<file path="config.mk">
export PLATFORM = ihp-sg13g2
export DESIGN_NAME = frame_seq_ctrl
export DESIGN_NICKNAME = d
export VERILOG_FILES = /design/src/rtl/frame_seq_ctrl.sv
export SDC_FILE = /design/constraint.sdc
export NUM_CORES = 1
export LEC_CHECK = 0
export BUFFER_PORTS_ARGS = -buffer_cell sg13g2_buf_2
export CAP_MARGIN = 20
export CORE_UTILIZATION = 28
export CTS_CLUSTER_DIAMETER = 60
export CTS_CLUSTER_SIZE = 7
export DETAILED_ROUTE_END_ITERATION = 16
export PLACE_DENSITY = 0.54
export SLEW_MARGIN = 25
export SYNTH_ARGS = -nofsm -noshare
export SYNTH_HDL_FRONTEND = slang
export SYNTH_SLANG_ARGS = --single-unit
</file>
<file path="constraint.sdc">
create_clock -name m00_axis_aclk -period 1.8 [get_ports m00_axis_aclk]
set_input_delay 0.27 -clock m00_axis_aclk [delete_from_list [all_inputs] [get_ports m00_axis_aclk]]
set_output_delay 0.27 -clock m00_axis_aclk [all_outputs]
set_load 0.05 [all_outputs]
</file>
<file path="src/rtl/frame_seq_ctrl.sv">
// Frame sequencer: load one frame of DEPTH beats, run num_iter compute
// iterations, launch a drain, then pulse frame_done.
module frame_seq_ctrl #(
   parameter int unsigned DEPTH         = 2500,
   parameter int unsigned ADDRESS_WIDTH = 12,
   parameter int unsigned ITER_WIDTH    = 16
) (
   input  logic                     m00_axis_aclk,
   input  logic                     m00_axis_aresetn,
   input  logic                     start,
   input  logic                     abort,
   input  logic [ITER_WIDTH-1:0]    num_iter,
   input  logic                     s_tvalid,
   input  logic                     s_tready,
   input  logic                     s_tlast,
   output logic                     load_en,
   output logic                     compute_start,
   input  logic                     compute_done,
   output logic                     drain_start,
   input  logic                     drain_done,
   output logic                     busy,
   output logic                     frame_done,
   output logic [ADDRESS_WIDTH-1:0] pixel_count,
   output logic [ITER_WIDTH-1:0]    iter_count,
   output logic                     err_early_last,
   output logic                     err_missing_last
);

   typedef enum logic [2:0] {IDLE, LOAD, COMPUTE, DRAIN, DONE} state_t;

   localparam logic [ADDRESS_WIDTH-1:0] LAST_IDX = ADDRESS_WIDTH'(DEPTH - 1);

   state_t                   state_q, state_d;
   logic [ADDRESS_WIDTH-1:0] pixel_count_q, pixel_count_d;
   logic [ITER_WIDTH-1:0]    iter_count_q, iter_count_d;
   logic [ITER_WIDTH-1:0]    num_iter_q, num_iter_d;
   logic                     err_early_q, err_early_d;
   logic                     err_missing_q, err_missing_d;
   logic                     compute_start_q, compute_start_d;
   logic                     drain_start_q, drain_start_d;
   logic                     beat;
   logic [ITER_WIDTH-1:0]    iter_next;

   always_comb begin
      state_d         = state_q;
      pixel_count_d   = pixel_count_q;
      iter_count_d    = iter_count_q;
      num_iter_d      = num_iter_q;
      err_early_d     = err_early_q;
      err_missing_d   = err_missing_q;
      compute_start_d = 1'b0;
      drain_start_d   = 1'b0;
      beat            = s_tvalid & s_tready;
      iter_next       = iter_count_q + ITER_WIDTH'(1);

      // abort overrides everything: no pulses scheduled, counters and flags hold
      if (abort) begin
         state_d = IDLE;
      end else begin
         unique case (state_q)
            IDLE: begin
               if (start && (num_iter != '0)) begin
                  num_iter_d    = num_iter;
                  pixel_count_d = '0;
                  iter_count_d  = '0;
                  err_early_d   = 1'b0;
                  err_missing_d = 1'b0;
                  state_d       = LOAD;
               end
            end
            LOAD: begin
               if (beat) begin
                  pixel_count_d = pixel_count_q + ADDRESS_WIDTH'(1);
                  if (pixel_count_q == LAST_IDX) begin
                     state_d         = COMPUTE;
                     compute_start_d = 1'b1;
                     if (!s_tlast) err_missing_d = 1'b1;
                  end else if (s_tlast) begin
                     err_early_d = 1'b1;
                     state_d     = IDLE;
                  end
               end
            end
            COMPUTE: begin
               // a done coinciding with the start pulse belongs to no iteration
               if (compute_done && !compute_start_q) begin
                  iter_count_d = iter_next;
                  if (iter_next == num_iter_q) begin
                     state_d       = DRAIN;
                     drain_start_d = 1'b1;
                  end else begin
                     compute_start_d = 1'b1;
                  end
               end
            end
            DRAIN: begin
               if (drain_done && !drain_start_q) state_d = DONE;
            end
            DONE:    state_d = IDLE;
            default: state_d = IDLE;
         endcase
      end
   end

   always_ff @(posedge m00_axis_aclk) begin
      if (!m00_axis_aresetn) begin
         state_q         <= IDLE;
         pixel_count_q   <= '0;
         iter_count_q    <= '0;
         num_iter_q      <= '0;
         err_early_q     <= 1'b0;
         err_missing_q   <= 1'b0;
         compute_start_q <= 1'b0;
         drain_start_q   <= 1'b0;
      end else begin
         state_q         <= state_d;
         pixel_count_q   <= pixel_count_d;
         iter_count_q    <= iter_count_d;
         num_iter_q      <= num_iter_d;
         err_early_q     <= err_early_d;
         err_missing_q   <= err_missing_d;
         compute_start_q <= compute_start_d;
         drain_start_q   <= drain_start_d;
      end
   end

   assign load_en          = (state_q == LOAD);
   assign busy             = (state_q != IDLE);
   assign frame_done       = (state_q == DONE);
   assign compute_start    = compute_start_q;
   assign drain_start      = drain_start_q;
   assign pixel_count      = pixel_count_q;
   assign iter_count       = iter_count_q;
   assign err_early_last   = err_early_q;
   assign err_missing_last = err_missing_q;

endmodule

</file>
==> tab_implementation.tex, run 1 <==
\begin{tabular}{lr}
\hline
Metric & Value \\
\hline
\multicolumn{2}{l}{\textbf{Status}} \\
\quad Result of the run & complete, no violations \\
\multicolumn{2}{l}{\textbf{Timing}} \\
\quad Count of final hold-check violations & 0 \\
\quad Final-layout setup total negative slack & 0 ps \\
\quad Unrepaired setup endpoints after global routing & false \\
\quad Worst slew margin relative to its limit & 86.4\% \\
\quad Final Max Tran Viols & 0 \\
\quad Worst Slack Setup Final & 195 ps \\
\quad Post-layout min period & 1600 ps \\
\quad Smallest hold slack & 255 ps \\
\quad Transition time of the tightest slew-check pin & 341 ps \\
\quad Final clock period utilization by the worst path & 89.2\% \\
\quad Pins over their fanout limit & 0 \\
\quad Clock tree skew after final layout & 3.11 ps \\
\quad Final Setup Violations & 0 \\
\quad Peak clock frequency supported by timing & 623 MHz \\
\multicolumn{2}{l}{\textbf{Min path}} \\
\quad Hold path startpoint & m00\_axis\_aresetn \\
\quad Worst hold path type & in2reg \\
\quad Endpoint, Worst Hold & num\_iter\_q[10] \\
\quad Min-Delay Path Depth & 2 \\
\multicolumn{2}{l}{\textbf{CTS}} \\
\quad Clk root buf & sg13g2\_buf\_8 \\
\quad Htree depth & 3 \\
\quad Reg clk slew, reported paths & 30 ps \\
\quad Number of hold buffers added after CTS & 0 \\
\quad Total clock buffers created by CTS & 9 \\
\quad Resized Gates After CTS & 0 \\
\quad Bufs on Longest Clock Path & 2 \\
\quad Post-CTS Setup Bufs & 0 \\
\quad Clock tree from TritonCTS & done \\
\quad Clock insertion delay at the later pin of the skew report & 180 ps \\
\quad Clock net sink count & 51 \\
\multicolumn{2}{l}{\textbf{Synthesis}} \\
\quad Area leader, netlist & sg13g2\_dfrbpq\_1 \\
\quad Share of the synthesized area in the top cell type & 43.8\% \\
\quad Most instantiated flip-flop cell in the synthesis netlist & sg13g2\_dfrbpq\_1 \\
\quad Number of library cell types mapped by synthesis & 32 \\
\quad Synth Instances & 361 \\
\quad Average footprint of a synthesized cell & 15.8 sq um \\
\quad Number of synthesized register bits & 51 \\
\quad Cells taking the most area after synthesis & sg13g2\_dfrbpq\_1, sg13g2\_mux2\_1, sg13g2\_and2\_1, sg13g2\_nor2\_1, sg13g2\_a21oi\_1 \\
\quad Synth cell count leaders & sg13g2\_dfrbpq\_1, sg13g2\_nor2\_1, sg13g2\_and2\_1 \\
\quad Library cell with the highest instance count after synthesis & sg13g2\_dfrbpq\_1 \\
\quad Post-Syn Area & 0.00571 sq mm \\
\quad Proportion of synthesized chip area in sequential cells & 43.8\% \\
\quad Yosys warnings & 1 \\
\multicolumn{2}{l}{\textbf{Route}} \\
\quad Vias per cell & 5.74 \\
\quad Wire length per cell after detailed routing & 25.1 microns \\
\quad Number of search-and-repair iterations in the first detailed-routing pass & 4 \\
\quad DRC violation count after routing & 0 \\
\quad Number of nets with antenna violations after routing & 0 \\
\quad DRT Metal2 WL & 6.53 mm \\
\quad Total Routed Length & 12.4 mm \\
\quad Metal3 routed wirelength & 5.49 mm \\
\quad Metal4 Routed Length & 362 microns \\
\quad DR vias & 2835 \\
\quad Number of DRC violations after detailed-routing iteration 0 & 116 \\
\multicolumn{2}{l}{\textbf{Cells and area}} \\
\quad Final cell count without fillers & 494 \\
\quad Diode insertion count for antenna repair & 0 \\
\quad Fraction of final layout cells with drive strength greater than 1 & 14.8\% \\
\quad Core utilization of the finished layout & 34.7\% \\
\quad Post-layout instance area & 0.00689 sq mm \\
\quad Fin nets & 516 \\
\quad Layout Area Growth over Synthesis & 20.8\% \\
\multicolumn{2}{l}{\textbf{Power}} \\
\quad Power per cell area & 350 mW/mm\^{}2 \\
\quad Switching Power & 0.400 mW \\
\quad Clk pwr share & 27.9\% \\
\quad Internal Pwr Total & 2.01 mW \\
\quad Share of total power consumed by net switching & 16.6\% \\
\quad Power share of the combinational group & 7.0\% \\
\quad Sequential share of power & 65.1\% \\
\quad Post-layout power & 2.41 mW \\
\quad Total leakage power & 826 nW \\
\quad Worst vdd ir & 4.03 mV \\
\multicolumn{2}{l}{\textbf{Critical path}} \\
\quad Stage delay of the slowest cell on the critical path & 380 ps \\
\quad CP Class & reg2reg \\
\quad Worst Setup Start Kind & flip-flop \\
\quad Slowest cell on crit path & sg13g2\_nor4\_1 \\
\quad Setup crit end kind & flip-flop \\
\quad Required time of the critical path & 1850 ps \\
\quad Cells along the critical path & nand4\_1 -> nor4\_1 -> xnor2\_1 -> and2\_1 -> and4\_1 -> a21oi\_1 \\
\quad Internal reg-to-reg setup slack & 200 ps \\
\quad Arrival time of the worst setup path & 1650 ps \\
\quad Startpoint of the lowest-slack register-to-register path & iter\_count[7] \\
\quad Worst R2R Path Depth & 6 \\
\quad Reg-to-Reg End & compute\_start \\
\quad Worst-path fanout max & 6 \\
\multicolumn{2}{l}{\textbf{Global route}} \\
\quad Via count of the first global-routing pass & 2903 \\
\quad Largest net degree at the start of global routing & 9 \\
\quad First-pass GRT wire length & 19.4 mm \\
\quad All-Layer GR Usage & 5.48\% \\
\quad GR Overflow Total & 0 \\
\quad Number of antenna violations at the first check in global routing & 0 \\
\multicolumn{2}{l}{\textbf{Placed design}} \\
\quad Detailed placer's ending HPWL & 9.93 mm \\
\quad Placed cell areas & 0.00666 sq mm \\
\quad Number of instances in the placed design & 480 \\
\quad Quantity of I/O buffers inserted on ports & 59 \\
\quad Routability-driven placement congestion ratio & 0.492 \\
\quad Worst slack at placement & 116 ps \\
\multicolumn{2}{l}{\textbf{Floorplan}} \\
\quad Initial core utilization & 28.7\% \\
\quad I/O Pins & 60 \\
\quad Chip width & 178 microns \\
\quad Total number of placement rows & 37 \\
\quad Area of the die & 0.0316 sq mm \\
\quad Tapcell Cnt & 0 \\
\quad Area of the placeable core & 0.0199 sq mm \\
\quad Height of the die & 178 microns \\
\multicolumn{2}{l}{\textbf{Run}} \\
\quad Number of max-cap violations & 0 \\
\hline
\end{tabular}
[metal layers]
metal	global-route usage [%]	up-vias	part of all wire [%]
Metal1	-	1515	-
Metal2	13.7	1263	53
Metal3	8.72	57	44
Metal4	0.0429	0	2.9
Metal5	0	-	0
[cell usage in the layout (no fill, tap or decap), drive strengths merged, types with 4 or more instances in the layout]
master  netlist  routed
a21o          4       4
a21oi        26      26
a221oi        4       4
and2         31      31
and3         10      10
and4          4       4
buf          19      97
dfrbpq       51      51
inv          14      19
mux2         21      21
nand2        12      12
nand2b        5       5
nand3        14      14
nand3b        6       6
nand4        17      17
nor2         38      38
nor2b         9       9
nor3          8       8
nor4         14      14
o21ai        18      18
or2           4       4
tiehi         1      51
xnor2        13      13
xor2         14      14
[layout make-up]
cell class,count,area (sq um)
multi-input combinational,276,2960
clock buffer,9,212
fill,1351,13000
tie,51,370
timing repair buffer,88,748
clock inverter,5,27.2
inverter,14,76.2
sequential,51,2500
[worst max-delay path, delay by kind of cell (launching register included)]
kind	cells	cell delay, ps
AO/OA/AOI/OAI	1	70
flip-flops	1	240
XOR/XNOR	1	170
AND/OR/NAND/NOR	4	1010
[worst max-delay path by stage]
| stage | start | endpoint | slack [ps] |
|---|---|---|---|
| 3_3_place_gp | num_iter[2] | num_iter_q[3] | 160 |
| 6_report | iter_count[7] | compute_start | 200 |
| 4_1_cts | iter_count[7] | compute_start | 190 |
| 3_5_place_dp | num_iter[2] | pixel_count[7] | 120 |
| 2_1_floorplan | iter_count[1] | compute_start | 200 |
| 5_1_grt | iter_count[7] | compute_start | 20 |
[power groups by stage]
stage | clock network, mW | logic [mW] | registers [mW]
after global placement | 0 | 0.166 | 1.59
after CTS | 0.690 | 0.168 | 1.57
after floorplan | 0 | 0.114 | 1.58
final | 0.671 | 0.169 | 1.57
after detailed placement | 0 | 0.168 | 1.59
after global routing | 0.733 | 0.189 | 1.57
[flip-flops by register name, summed over array words and instances, names as in the netlist]
register          cells
iter_count           16
num_iter_q           16
pixel_count          12
state_q               3
compute_start         1
drain_start           1
err_early_last        1
err_missing_last      1
[logic make-up (layout without fill, tap and decap cells)]
family / count (synthesis) / after routing / synth area share [%]
AOI/OAI and AO/OA: 52 / 52 / 8.90
xor gates and xnor gates: 27 / 27 / 6.87
buffers and inverters: 33 / 116 / 4.17
DFF: 51 / 51 / 43.8
muxes: 21 / 21 / 6.68
other: 1 / 51 / 0.127
and+or+nand+nor: 176 / 176 / 29.5
Power figures use the tool's default switching activity.
==> run 2: changes to the inputs <==
Settings changed: CORE_MARGIN set to 20, GPL_TIMING_DRIVEN set to 0.
==> run 2 against run 1 <==
  * Count of clock-buffer cells in the layout is the same
  * Critical endpoint is now drain_start
  * Hold slack gained 32 ps
  * Final area grew 2.7%
  * Largest cell class unchanged
==> tab_implementation.tex, run 2 (synthesized netlist as in run 1, its figures left out) <==
\begin{tabular}{lr}
\hline
Metric & Value \\
\hline
\multicolumn{2}{l}{\textbf{Status}} \\
\quad Result of the run & complete, no violations \\
\multicolumn{2}{l}{\textbf{Floorplan}} \\
\quad I/O Pins & 60 (unchanged) \\
\quad Area of the die & 0.0334 sq mm (+5.7\%) \\
\quad Tapcell Cnt & 0 (unchanged) \\
\quad Initial core utilization & 28.6\% (-0.097 points) \\
\quad Total number of placement rows & 37 (unchanged) \\
\quad Chip width & 183 microns (+2.8\%) \\
\quad Area of the placeable core & 0.0199 sq mm (+0.34\%) \\
\quad Height of the die & 183 microns (+2.8\%) \\
\multicolumn{2}{l}{\textbf{CTS}} \\
\quad Number of hold buffers added after CTS & 0 (unchanged) \\
\quad Clock insertion delay at the later pin of the skew report & 180 ps (about the same) \\
\quad Clk root buf & sg13g2\_buf\_8 \\
\quad Htree depth & 3 (unchanged) \\
\quad Clock net sink count & 51 (unchanged) \\
\quad Clock tree from TritonCTS & done \\
\quad Reg clk slew, reported paths & 30 ps (about the same) \\
\quad Total clock buffers created by CTS & 9 (unchanged) \\
\quad Bufs on Longest Clock Path & 2 (unchanged) \\
\multicolumn{2}{l}{\textbf{Critical path}} \\
\quad Required time of the critical path & 1840 ps (about the same) \\
\quad Reg-to-Reg End & drain\_start \\
\quad Stage delay of the slowest cell on the critical path & 270 ps (-110 ps) \\
\quad Setup crit end kind & flip-flop \\
\quad CP Class & reg2reg \\
\quad Setup crit start & iter\_count[0] \\
\quad Internal reg-to-reg setup slack & 130 ps (-60 ps) \\
\quad Startpoint of the lowest-slack register-to-register path & iter\_count[0] \\
\quad Slowest cell on crit path & sg13g2\_or4\_1 \\
\quad Worst-path fanout max & 8 (+2) \\
\quad Cells along the critical path & buf\_8 -> buf\_2 -> and3\_1 -> buf\_1 -> and4\_1 -> xnor2\_1 -> or3\_1 -> or4\_1 -> nor4\_2 \\
\quad Worst Setup Start Kind & flip-flop \\
\quad Arrival time of the worst setup path & 1710 ps (+60 ps) \\
\quad Worst setup path endpoint & drain\_start \\
\quad Worst R2R Path Depth & 9 (+3) \\
\multicolumn{2}{l}{\textbf{Cells and area}} \\
\quad Fin nets & 528 (+2.3\%) \\
\quad Final cell count without fillers & 506 (+2.4\%) \\
\quad Fraction of final layout cells with drive strength greater than 1 & 17.8\% (+3.0 points) \\
\quad Diode insertion count for antenna repair & 0 (unchanged) \\
\quad Most common cell after layout, fill and taps aside & sg13g2\_buf\_2 \\
\quad Commonest non-fill, non-tap cells in the layout & sg13g2\_buf\_2, sg13g2\_dfrbpq\_1, sg13g2\_tiehi \\
\quad Layout Area Growth over Synthesis & 24.1\% \\
\quad Fill cell count & 1314 (-2.7\%) \\
\multicolumn{2}{l}{\textbf{Timing}} \\
\quad Peak clock frequency supported by timing & 599 MHz (-3.8\%) \\
\quad Final Setup Violations & 0 (unchanged) \\
\quad Unrepaired setup endpoints after global routing & false \\
\quad Smallest hold slack & 286 ps (+31.5 ps) \\
\quad Pins over their fanout limit & 0 (unchanged) \\
\quad Worst Slack Setup Final & 131 ps (-64.2 ps) \\
\quad Worst slew margin relative to its limit & 88.4\% (+2.0 points) \\
\quad Final clock period utilization by the worst path & 92.7\% (+3.6 points) \\
\quad Post-layout min period & 1670 ps (+64.2 ps) \\
\quad Transition time of the tightest slew-check pin & 292 ps (-49.2 ps) \\
\quad Clock tree skew after final layout & 3.54 ps (+0.426 ps) \\
\quad Final Max Tran Viols & 0 (unchanged) \\
\quad Count of final hold-check violations & 0 (unchanged) \\
\multicolumn{2}{l}{\textbf{Power}} \\
\quad Worst vdd ir & 5.07 mV (+26\%) \\
\quad Power per cell area & 342 mW/mm\^{}2 (-2.2\%) \\
\quad Total leakage power & 827 nW (+0.12\%) \\
\multicolumn{2}{l}{\textbf{Route}} \\
\quad Total Routed Length & 12.7 mm (+2.3\%) \\
\quad DR vias & 2878 (+1.5\%) \\
\quad Vias per cell & 5.69 (-0.89\%) \\
\quad Number of DRC violations after detailed-routing iteration 0 & 147 (+27\%) \\
\quad Number of search-and-repair iterations in the first detailed-routing pass & 4 (unchanged) \\
\quad Highest signal layer in the routed design & Metal5 \\
\quad DRT Metal2 WL & 6.90 mm (+5.6\%) \\
\quad Metal3 routed wirelength & 5.56 mm (+1.2\%) \\
\quad Number of nets with antenna violations after routing & 0 (unchanged) \\
\quad Metal4 Routed Length & 202 microns (-44\%) \\
\quad DRC violation count after routing & 0 (unchanged) \\
\quad Wire length per cell after detailed routing & 25.0 microns (-0.13\%) \\
\multicolumn{2}{l}{\textbf{Placed design}} \\
\quad Number of instances in the placed design & 485 (+1.0\%) \\
\quad Routability-driven placement congestion ratio & 0.490 (-0.43\%) \\
\quad Detailed placer's ending HPWL & 10.3 mm (+3.9\%) \\
\quad Quantity of I/O buffers inserted on ports & 59 (unchanged) \\
\quad Worst slack at placement & -268 ps (-384 ps) \\
\multicolumn{2}{l}{\textbf{Global route}} \\
\quad Via count of the first global-routing pass & 2944 (+1.4\%) \\
\quad Largest net degree at the start of global routing & 9 (unchanged) \\
\quad GR Overflow Total & 0 (unchanged) \\
\quad Number of antenna violations at the first check in global routing & 0 (unchanged) \\
\quad First-pass GRT wire length & 19.4 mm (about the same) \\
\quad All-Layer GR Usage & 5.18\% (-0.30 points) \\
\multicolumn{2}{l}{\textbf{Min path}} \\
\quad Worst hold path type & reg2reg \\
\multicolumn{2}{l}{\textbf{Run}} \\
\quad Number of max-cap violations & 0 (unchanged) \\
\hline
\end{tabular}
## run 2: worst max-delay path: cells and delay by family, from the launching register on
| family | cells | cell delay (ps) |
|---|---|---|
| and+or+nand+nor | 5 | 940 |
| DFF | 1 | 200 |
| buffers and inverters | 3 | 320 |
| xor gates and xnor gates | 1 | 90 |
## run 2: cell type report
cell class	instances	area, sq um	share of cell area, %
Buffer	19	163	2.31
Multi-Input combinational cell	276	3030	42.8
Timing Repair Buffer	81	708	9.99
Sequential cell	51	2500	35.3
Clock buffer	9	212	3.00
Clock inverter	5	27.2	0.384
Tie cell	51	370	5.23
Inverter	14	76.2	1.08
## run 2: power breakdown
group | switching [mW] | total, mW | internal, mW
Clock | 0.297 | 0.675 | 0.377
Sequential | 0.0126 | 1.57 | 1.56
Combinational | 0.0981 | 0.176 | 0.0779
Total | 0.408 | 2.42 | 2.01
## run 2: how the worst min path moves through the flow
stage | slack (ps) | start | to | depth (start not counted)
final | 290 | err_missing_last | err_missing_last | 2
after global routing | 310 | err_early_last | err_early_last | 2
after CTS | 290 | err_early_last | err_early_last | 2
after detailed placement | 280 | err_missing_last | err_missing_last | 2
after global placement | 280 | err_early_last | err_early_last | 2
after floorplan | 380 | num_iter_q[2] | num_iter_q[2] | 2
## run 2: timing repair
action / in CTS / in global routing
setup buffers: 4 / 3
setup endpoints to repair: 11 / 17
pin swaps: 2 / 1
gates resized for setup: 0 / 11
## run 2: layer usage
layer / global-route usage, % / vias up
Metal5: 0 / -
Metal4: 0 / 2
Metal3: 8.41 / 62
Metal2: 12.8 / 1266
Metal1: - / 1548
## run 2: per-stage QoR
| step | util (%) | cell area [sq um] | power, mW | setup TNS [ps] |
|---|---|---|---|---|
| after floorplan | - | 6070 | 1.70 | 0 |
| after global placement | 33.1 | 6600 | 1.75 | -1300 |
| after detailed placement | 33.7 | 6710 | 1.76 | -3790 |
| after CTS | 35.1 | 6990 | 2.44 | 0 |
| after global routing | 35.5 | 7080 | 2.50 | 0 |
| final | 35.5 | 7080 | 2.42 | 0 |
==> run 3: changes to the inputs <==
Settings changed: ABC_AREA set to 1, CAP_MARGIN 20 to 30, PLACE_DENSITY 0.54 to 0.55.
==> run 3 against run 2 <==
  * Maximum frequency down 10%
  * Largest cell class is now registers
  * The run now ends with setup timing unresolved
  * Clock skew grew 3.8 ps
  * Flip-flop and latch count stayed put
==> tab_implementation.tex, run 3 <==
\begin{tabular}{lr}
\hline
Metric & Value \\
\hline
\multicolumn{2}{l}{\textbf{CTS}} \\
\quad Clock net sink count & 51 (unchanged) \\
\quad Reg clk slew, reported paths & 60 ps (+30 ps) \\
\quad Bufs on Longest Clock Path & 2 (unchanged) \\
\quad Clock tree from TritonCTS & done \\
\quad Clk root buf & sg13g2\_buf\_4 \\
\quad Number of hold buffers added after CTS & 0 (unchanged) \\
\quad Htree depth & 3 (unchanged) \\
\quad Clock insertion delay at the later pin of the skew report & 240 ps (+60 ps) \\
\quad Total clock buffers created by CTS & 9 (unchanged) \\
\multicolumn{2}{l}{\textbf{Critical path}} \\
\quad Worst R2R Path Depth & 15 (+6) \\
\quad Arrival time of the worst setup path & 1990 ps (+280 ps) \\
\quad Required time of the critical path & 1930 ps (+90 ps) \\
\quad Worst Setup Start Kind & flip-flop \\
\quad CP Class & reg2reg \\
\quad Internal reg-to-reg setup slack & -60 ps (-190 ps) \\
\quad Startpoint of the lowest-slack register-to-register path & iter\_count[2] \\
\quad Worst-path fanout max & 4 (-4) \\
\quad Setup crit end kind & flip-flop \\
\quad Reg-to-Reg End & compute\_start \\
\multicolumn{2}{l}{\textbf{Route}} \\
\quad Number of DRC violations after detailed-routing iteration 0 & 79 (-46\%) \\
\quad Wire length per cell after detailed routing & 22.3 microns (-11\%) \\
\quad DR vias & 2773 (-3.6\%) \\
\quad DRT Metal2 WL & 6.69 mm (-3.1\%) \\
\quad Metal4 Routed Length & 168 microns (-17\%) \\
\quad Number of nets with antenna violations after routing & 0 (unchanged) \\
\quad Total Routed Length & 12.0 mm (-5.7\%) \\
\quad Number of search-and-repair iterations in the first detailed-routing pass & 4 (unchanged) \\
\quad DRC violation count after routing & 0 (unchanged) \\
\quad Metal3 routed wirelength & 5.10 mm (-8.3\%) \\
\quad Vias per cell & 5.18 (-8.9\%) \\
\multicolumn{2}{l}{\textbf{Global route}} \\
\quad Largest net degree at the start of global routing & 9 (unchanged) \\
\quad Number of antenna violations at the first check in global routing & 0 (unchanged) \\
\quad First-pass GRT wire length & 18.5 mm (-4.9\%) \\
\quad All-Layer GR Usage & 5.31\% (+0.13 points) \\
\quad Via count of the first global-routing pass & 2883 (-2.1\%) \\
\quad GR Overflow Total & 0 (unchanged) \\
\multicolumn{2}{l}{\textbf{Timing}} \\
\quad Worst slew margin relative to its limit & 89.7\% (+1.3 points) \\
\quad Final Max Tran Viols & 0 (unchanged) \\
\quad Final Setup Violations & 4 (+4) \\
\quad Peak clock frequency supported by timing & 539 MHz (-10\%) \\
\quad Pins over their fanout limit & 0 (unchanged) \\
\quad Final-layout setup total negative slack & -172 ps (-172 ps) \\
\quad Post-layout min period & 1860 ps (+188 ps) \\
\quad Unrepaired setup endpoints after global routing & true \\
\quad Smallest hold slack & 209 ps (-77.4 ps) \\
\quad Worst Slack Setup Final & -56.6 ps (-188 ps) \\
\quad Clock tree skew after final layout & 7.31 ps (+3.77 ps) \\
\quad Final clock period utilization by the worst path & 103\% (+10 points) \\
\quad Count of final hold-check violations & 0 (unchanged) \\
\quad Transition time of the tightest slew-check pin & 259 ps (-32.7 ps) \\
\multicolumn{2}{l}{\textbf{Floorplan}} \\
\quad I/O Pins & 60 (unchanged) \\
\quad Total number of placement rows & 35 (-5.4\%) \\
\quad Initial core utilization & 29.0\% (+0.36 points) \\
\quad Area of the die & 0.0312 sq mm (-6.6\%) \\
\quad Area of the placeable core & 0.0180 sq mm (-9.5\%) \\
\quad Height of the die & 177 microns (-3.3\%) \\
\quad Chip width & 177 microns (-3.3\%) \\
\quad Tapcell Cnt & 0 (unchanged) \\
\multicolumn{2}{l}{\textbf{Cells and area}} \\
\quad FF+latch area & 0.00251 sq mm (+0.29\%) \\
\quad Most common cell after layout, fill and taps aside & sg13g2\_inv\_1 \\
\quad Commonest non-fill, non-tap cells in the layout & sg13g2\_inv\_1, sg13g2\_buf\_2, sg13g2\_nand2\_1 \\
\quad Fraction of final layout cells with drive strength greater than 1 & 19.1\% (+1.3 points) \\
\quad Diode insertion count for antenna repair & 0 (unchanged) \\
\quad Fill cell count & 1245 (-5.3\%) \\
\quad Fin nets & 555 (+5.1\%) \\
\quad Layout Area Growth over Synthesis & 26.1\% \\
\quad Area of combinational cells with multiple inputs & 0.00238 sq mm (-22\%) \\
\multicolumn{2}{l}{\textbf{Power}} \\
\quad Worst vdd ir & 7.06 mV (+39\%) \\
\quad Share of total power consumed by net switching & 21.1\% (+4.3 points) \\
\quad Internal Pwr Total & 1.91 mW (-5.3\%) \\
\quad Clk pwr share & 20.2\% (-7.7 points) \\
\quad Power share of the combinational group & 12.7\% (+5.4 points) \\
\quad Sequential share of power & 67.1\% (+2.2 points) \\
\quad Total leakage power & 724 nW (-12\%) \\
\quad Switching Power & 0.511 mW (+25\%) \\
\quad Power per cell area & 367 mW/mm\^{}2 (+7.3\%) \\
\multicolumn{2}{l}{\textbf{Min path}} \\
\quad Min-Delay Path Depth & 3 (+1) \\
\quad Endpoint, Worst Hold & num\_iter\_q[10] \\
\quad Hold path startpoint & num\_iter[10] \\
\quad Worst hold path type & in2reg \\
\multicolumn{2}{l}{\textbf{Synthesis}} \\
\quad Mux cell area share after synthesis & 0\% (-6.7 points) \\
\quad Dominant combinational cell family by area after synthesis & simple AND/OR/NAND/NOR gates \\
\quad Yosys warnings & 1 (unchanged) \\
\quad Fraction of the mapped netlist area in compound gates & 12.2\% (+3.3 points) \\
\quad Xor/xnor share of the synthesized area & 3.61\% (-3.3 points) \\
\quad Number of synthesized register bits & 51 (unchanged) \\
\quad Cells taking the most area after synthesis & sg13g2\_dfrbpq\_1, sg13g2\_nand2\_1, sg13g2\_inv\_1, sg13g2\_nor2\_1, sg13g2\_a21oi\_1 \\
\quad Number of library cell types mapped by synthesis & 24 (-25\%) \\
\quad Proportion of synthesized chip area in sequential cells & 47.8\% (+4.0 points) \\
\quad Share of the synthesized area in the top cell type & 47.8\% (+4.0 points) \\
\quad Synth cell count leaders & sg13g2\_inv\_1, sg13g2\_nand2\_1, sg13g2\_dfrbpq\_1 \\
\quad Library cell with the highest instance count after synthesis & sg13g2\_inv\_1 \\
\quad Average footprint of a synthesized cell & 13.7 sq um (-13\%) \\
\quad Most instantiated flip-flop cell in the synthesis netlist & sg13g2\_dfrbpq\_1 \\
\quad Synth Instances & 382 (+5.8\%) \\
\quad Post-Syn Area & 0.00523 sq mm (-8.4\%) \\
\quad Area leader, netlist & sg13g2\_dfrbpq\_1 \\
\quad Basic-gate share of the synthesized area counting and, or, nand and nor cells & 28.3\% (-1.2 points) \\
\multicolumn{2}{l}{\textbf{Status}} \\
\quad Result of the run & finished, violations left \\
\quad Failing checks & setup timing \\
\multicolumn{2}{l}{\textbf{Placed design}} \\
\quad Quantity of I/O buffers inserted on ports & 58 (-1.7\%) \\
\quad Detailed placer's ending HPWL & 9.46 mm (-8.3\%) \\
\quad Routability-driven placement congestion ratio & 0.530 (+8.1\%) \\
\multicolumn{2}{l}{\textbf{Run}} \\
\quad Number of max-cap violations & 0 (unchanged) \\
\hline
\end{tabular}
## run 3: cell count changes after synthesis, sizes merged, moves of 7 or more
cell and change:
nand4 -9, and2 -31, o21ai +8, a22oi +8
nand3 +7, buf -12, xor2 -12, nand2 +55
inv +53, a21oi +7, nor3 +13, mux2 -21
and3 -9
## run 3: critical path, stage by stage, from the launching register on
cell             delay, ps
sg13g2_dfrbpq_2        210
sg13g2_nand3_1         120
sg13g2_nor3_2          120
sg13g2_nand4_1         170
sg13g2_nor3_2          150
sg13g2_buf_2           120
sg13g2_nand4_1         110
sg13g2_buf_1           110
sg13g2_nand2_1          50
sg13g2_nand2_2          70
sg13g2_xnor2_1          70
sg13g2_nor2b_2         120
sg13g2_nand3_1         130
sg13g2_buf_2           120
sg13g2_nand2_2          30
sg13g2_a21oi_2          50
## run 3: routing by layer
| metal | global-route usage [%] | share of wire (%) |
|---|---|---|
| Metal5 | 0 | 0 |
| Metal4 | 0 | 1.4 |
| Metal3 | 8.21 | 43 |
| Metal2 | 13.7 | 56 |
## run 3: worst max path at each step
stage,startpoint,endpoint,cells past startpoint
6_report,iter_count[2],compute_start,15
5_1_grt,iter_count[2],compute_start,14
4_1_cts,iter_count[0],compute_start,14
3_5_place_dp,num_iter[0],pixel_count[10],12
3_3_place_gp,iter_count[0],state_q[2],14
2_1_floorplan,iter_count[0],state_q[2],14
## run 3: per-stage QoR
step	cells	cell area [sq um]	util, %	worst slack [ps]	power [mW]
2_1_floorplan	432	5600	-	-35.6	1.84
3_3_place_gp	490	6130	34.0	-291	1.92
3_5_place_dp	499	6190	34.3	-409	1.94
4_1_cts	526	6480	35.9	-187	2.43
5_1_grt	535	6590	36.5	-274	2.52
6_report	535	6590	36.5	-56.6	2.42
## run 3: cell families (layout without fill, tap and decap cells)
group	Yosys count	after routing
compound gates	68	68
xor+xnor	13	13
buf+inv	74	177
flops	51	51
other cells	1	51
simple gates	175	175
## run 3: power by group through the flow
| stage | registers (mW) | logic, mW | clock network, mW |
|---|---|---|---|
| after CTS | 1.62 | 0.299 | 0.510 |
| after global routing | 1.62 | 0.342 | 0.555 |
| after detailed placement | 1.65 | 0.286 | 0 |
| after global placement | 1.65 | 0.274 | 0 |
| final | 1.62 | 0.307 | 0.489 |
| after floorplan | 1.67 | 0.166 | 0 |
## run 3: repair_timing
action                                  CTS  global route
endpoints found under the setup margin   29            22
pin swaps                                12            14
resized for setup                         8            14
endpoints found under the hold margin     0             0
setup buffers                            11             9
## run 3: layout make-up
class / instances / area share, %
Sequential cell: 51 / 38.0
Tie cell: 51 / 5.62
Buffer: 7 / 0.771
Clock inverter: 5 / 0.413
Inverter: 67 / 5.59
Timing Repair Buffer: 87 / 11.3
Multi-Input combinational cell: 256 / 36.1
Clock buffer: 11 / 2.20
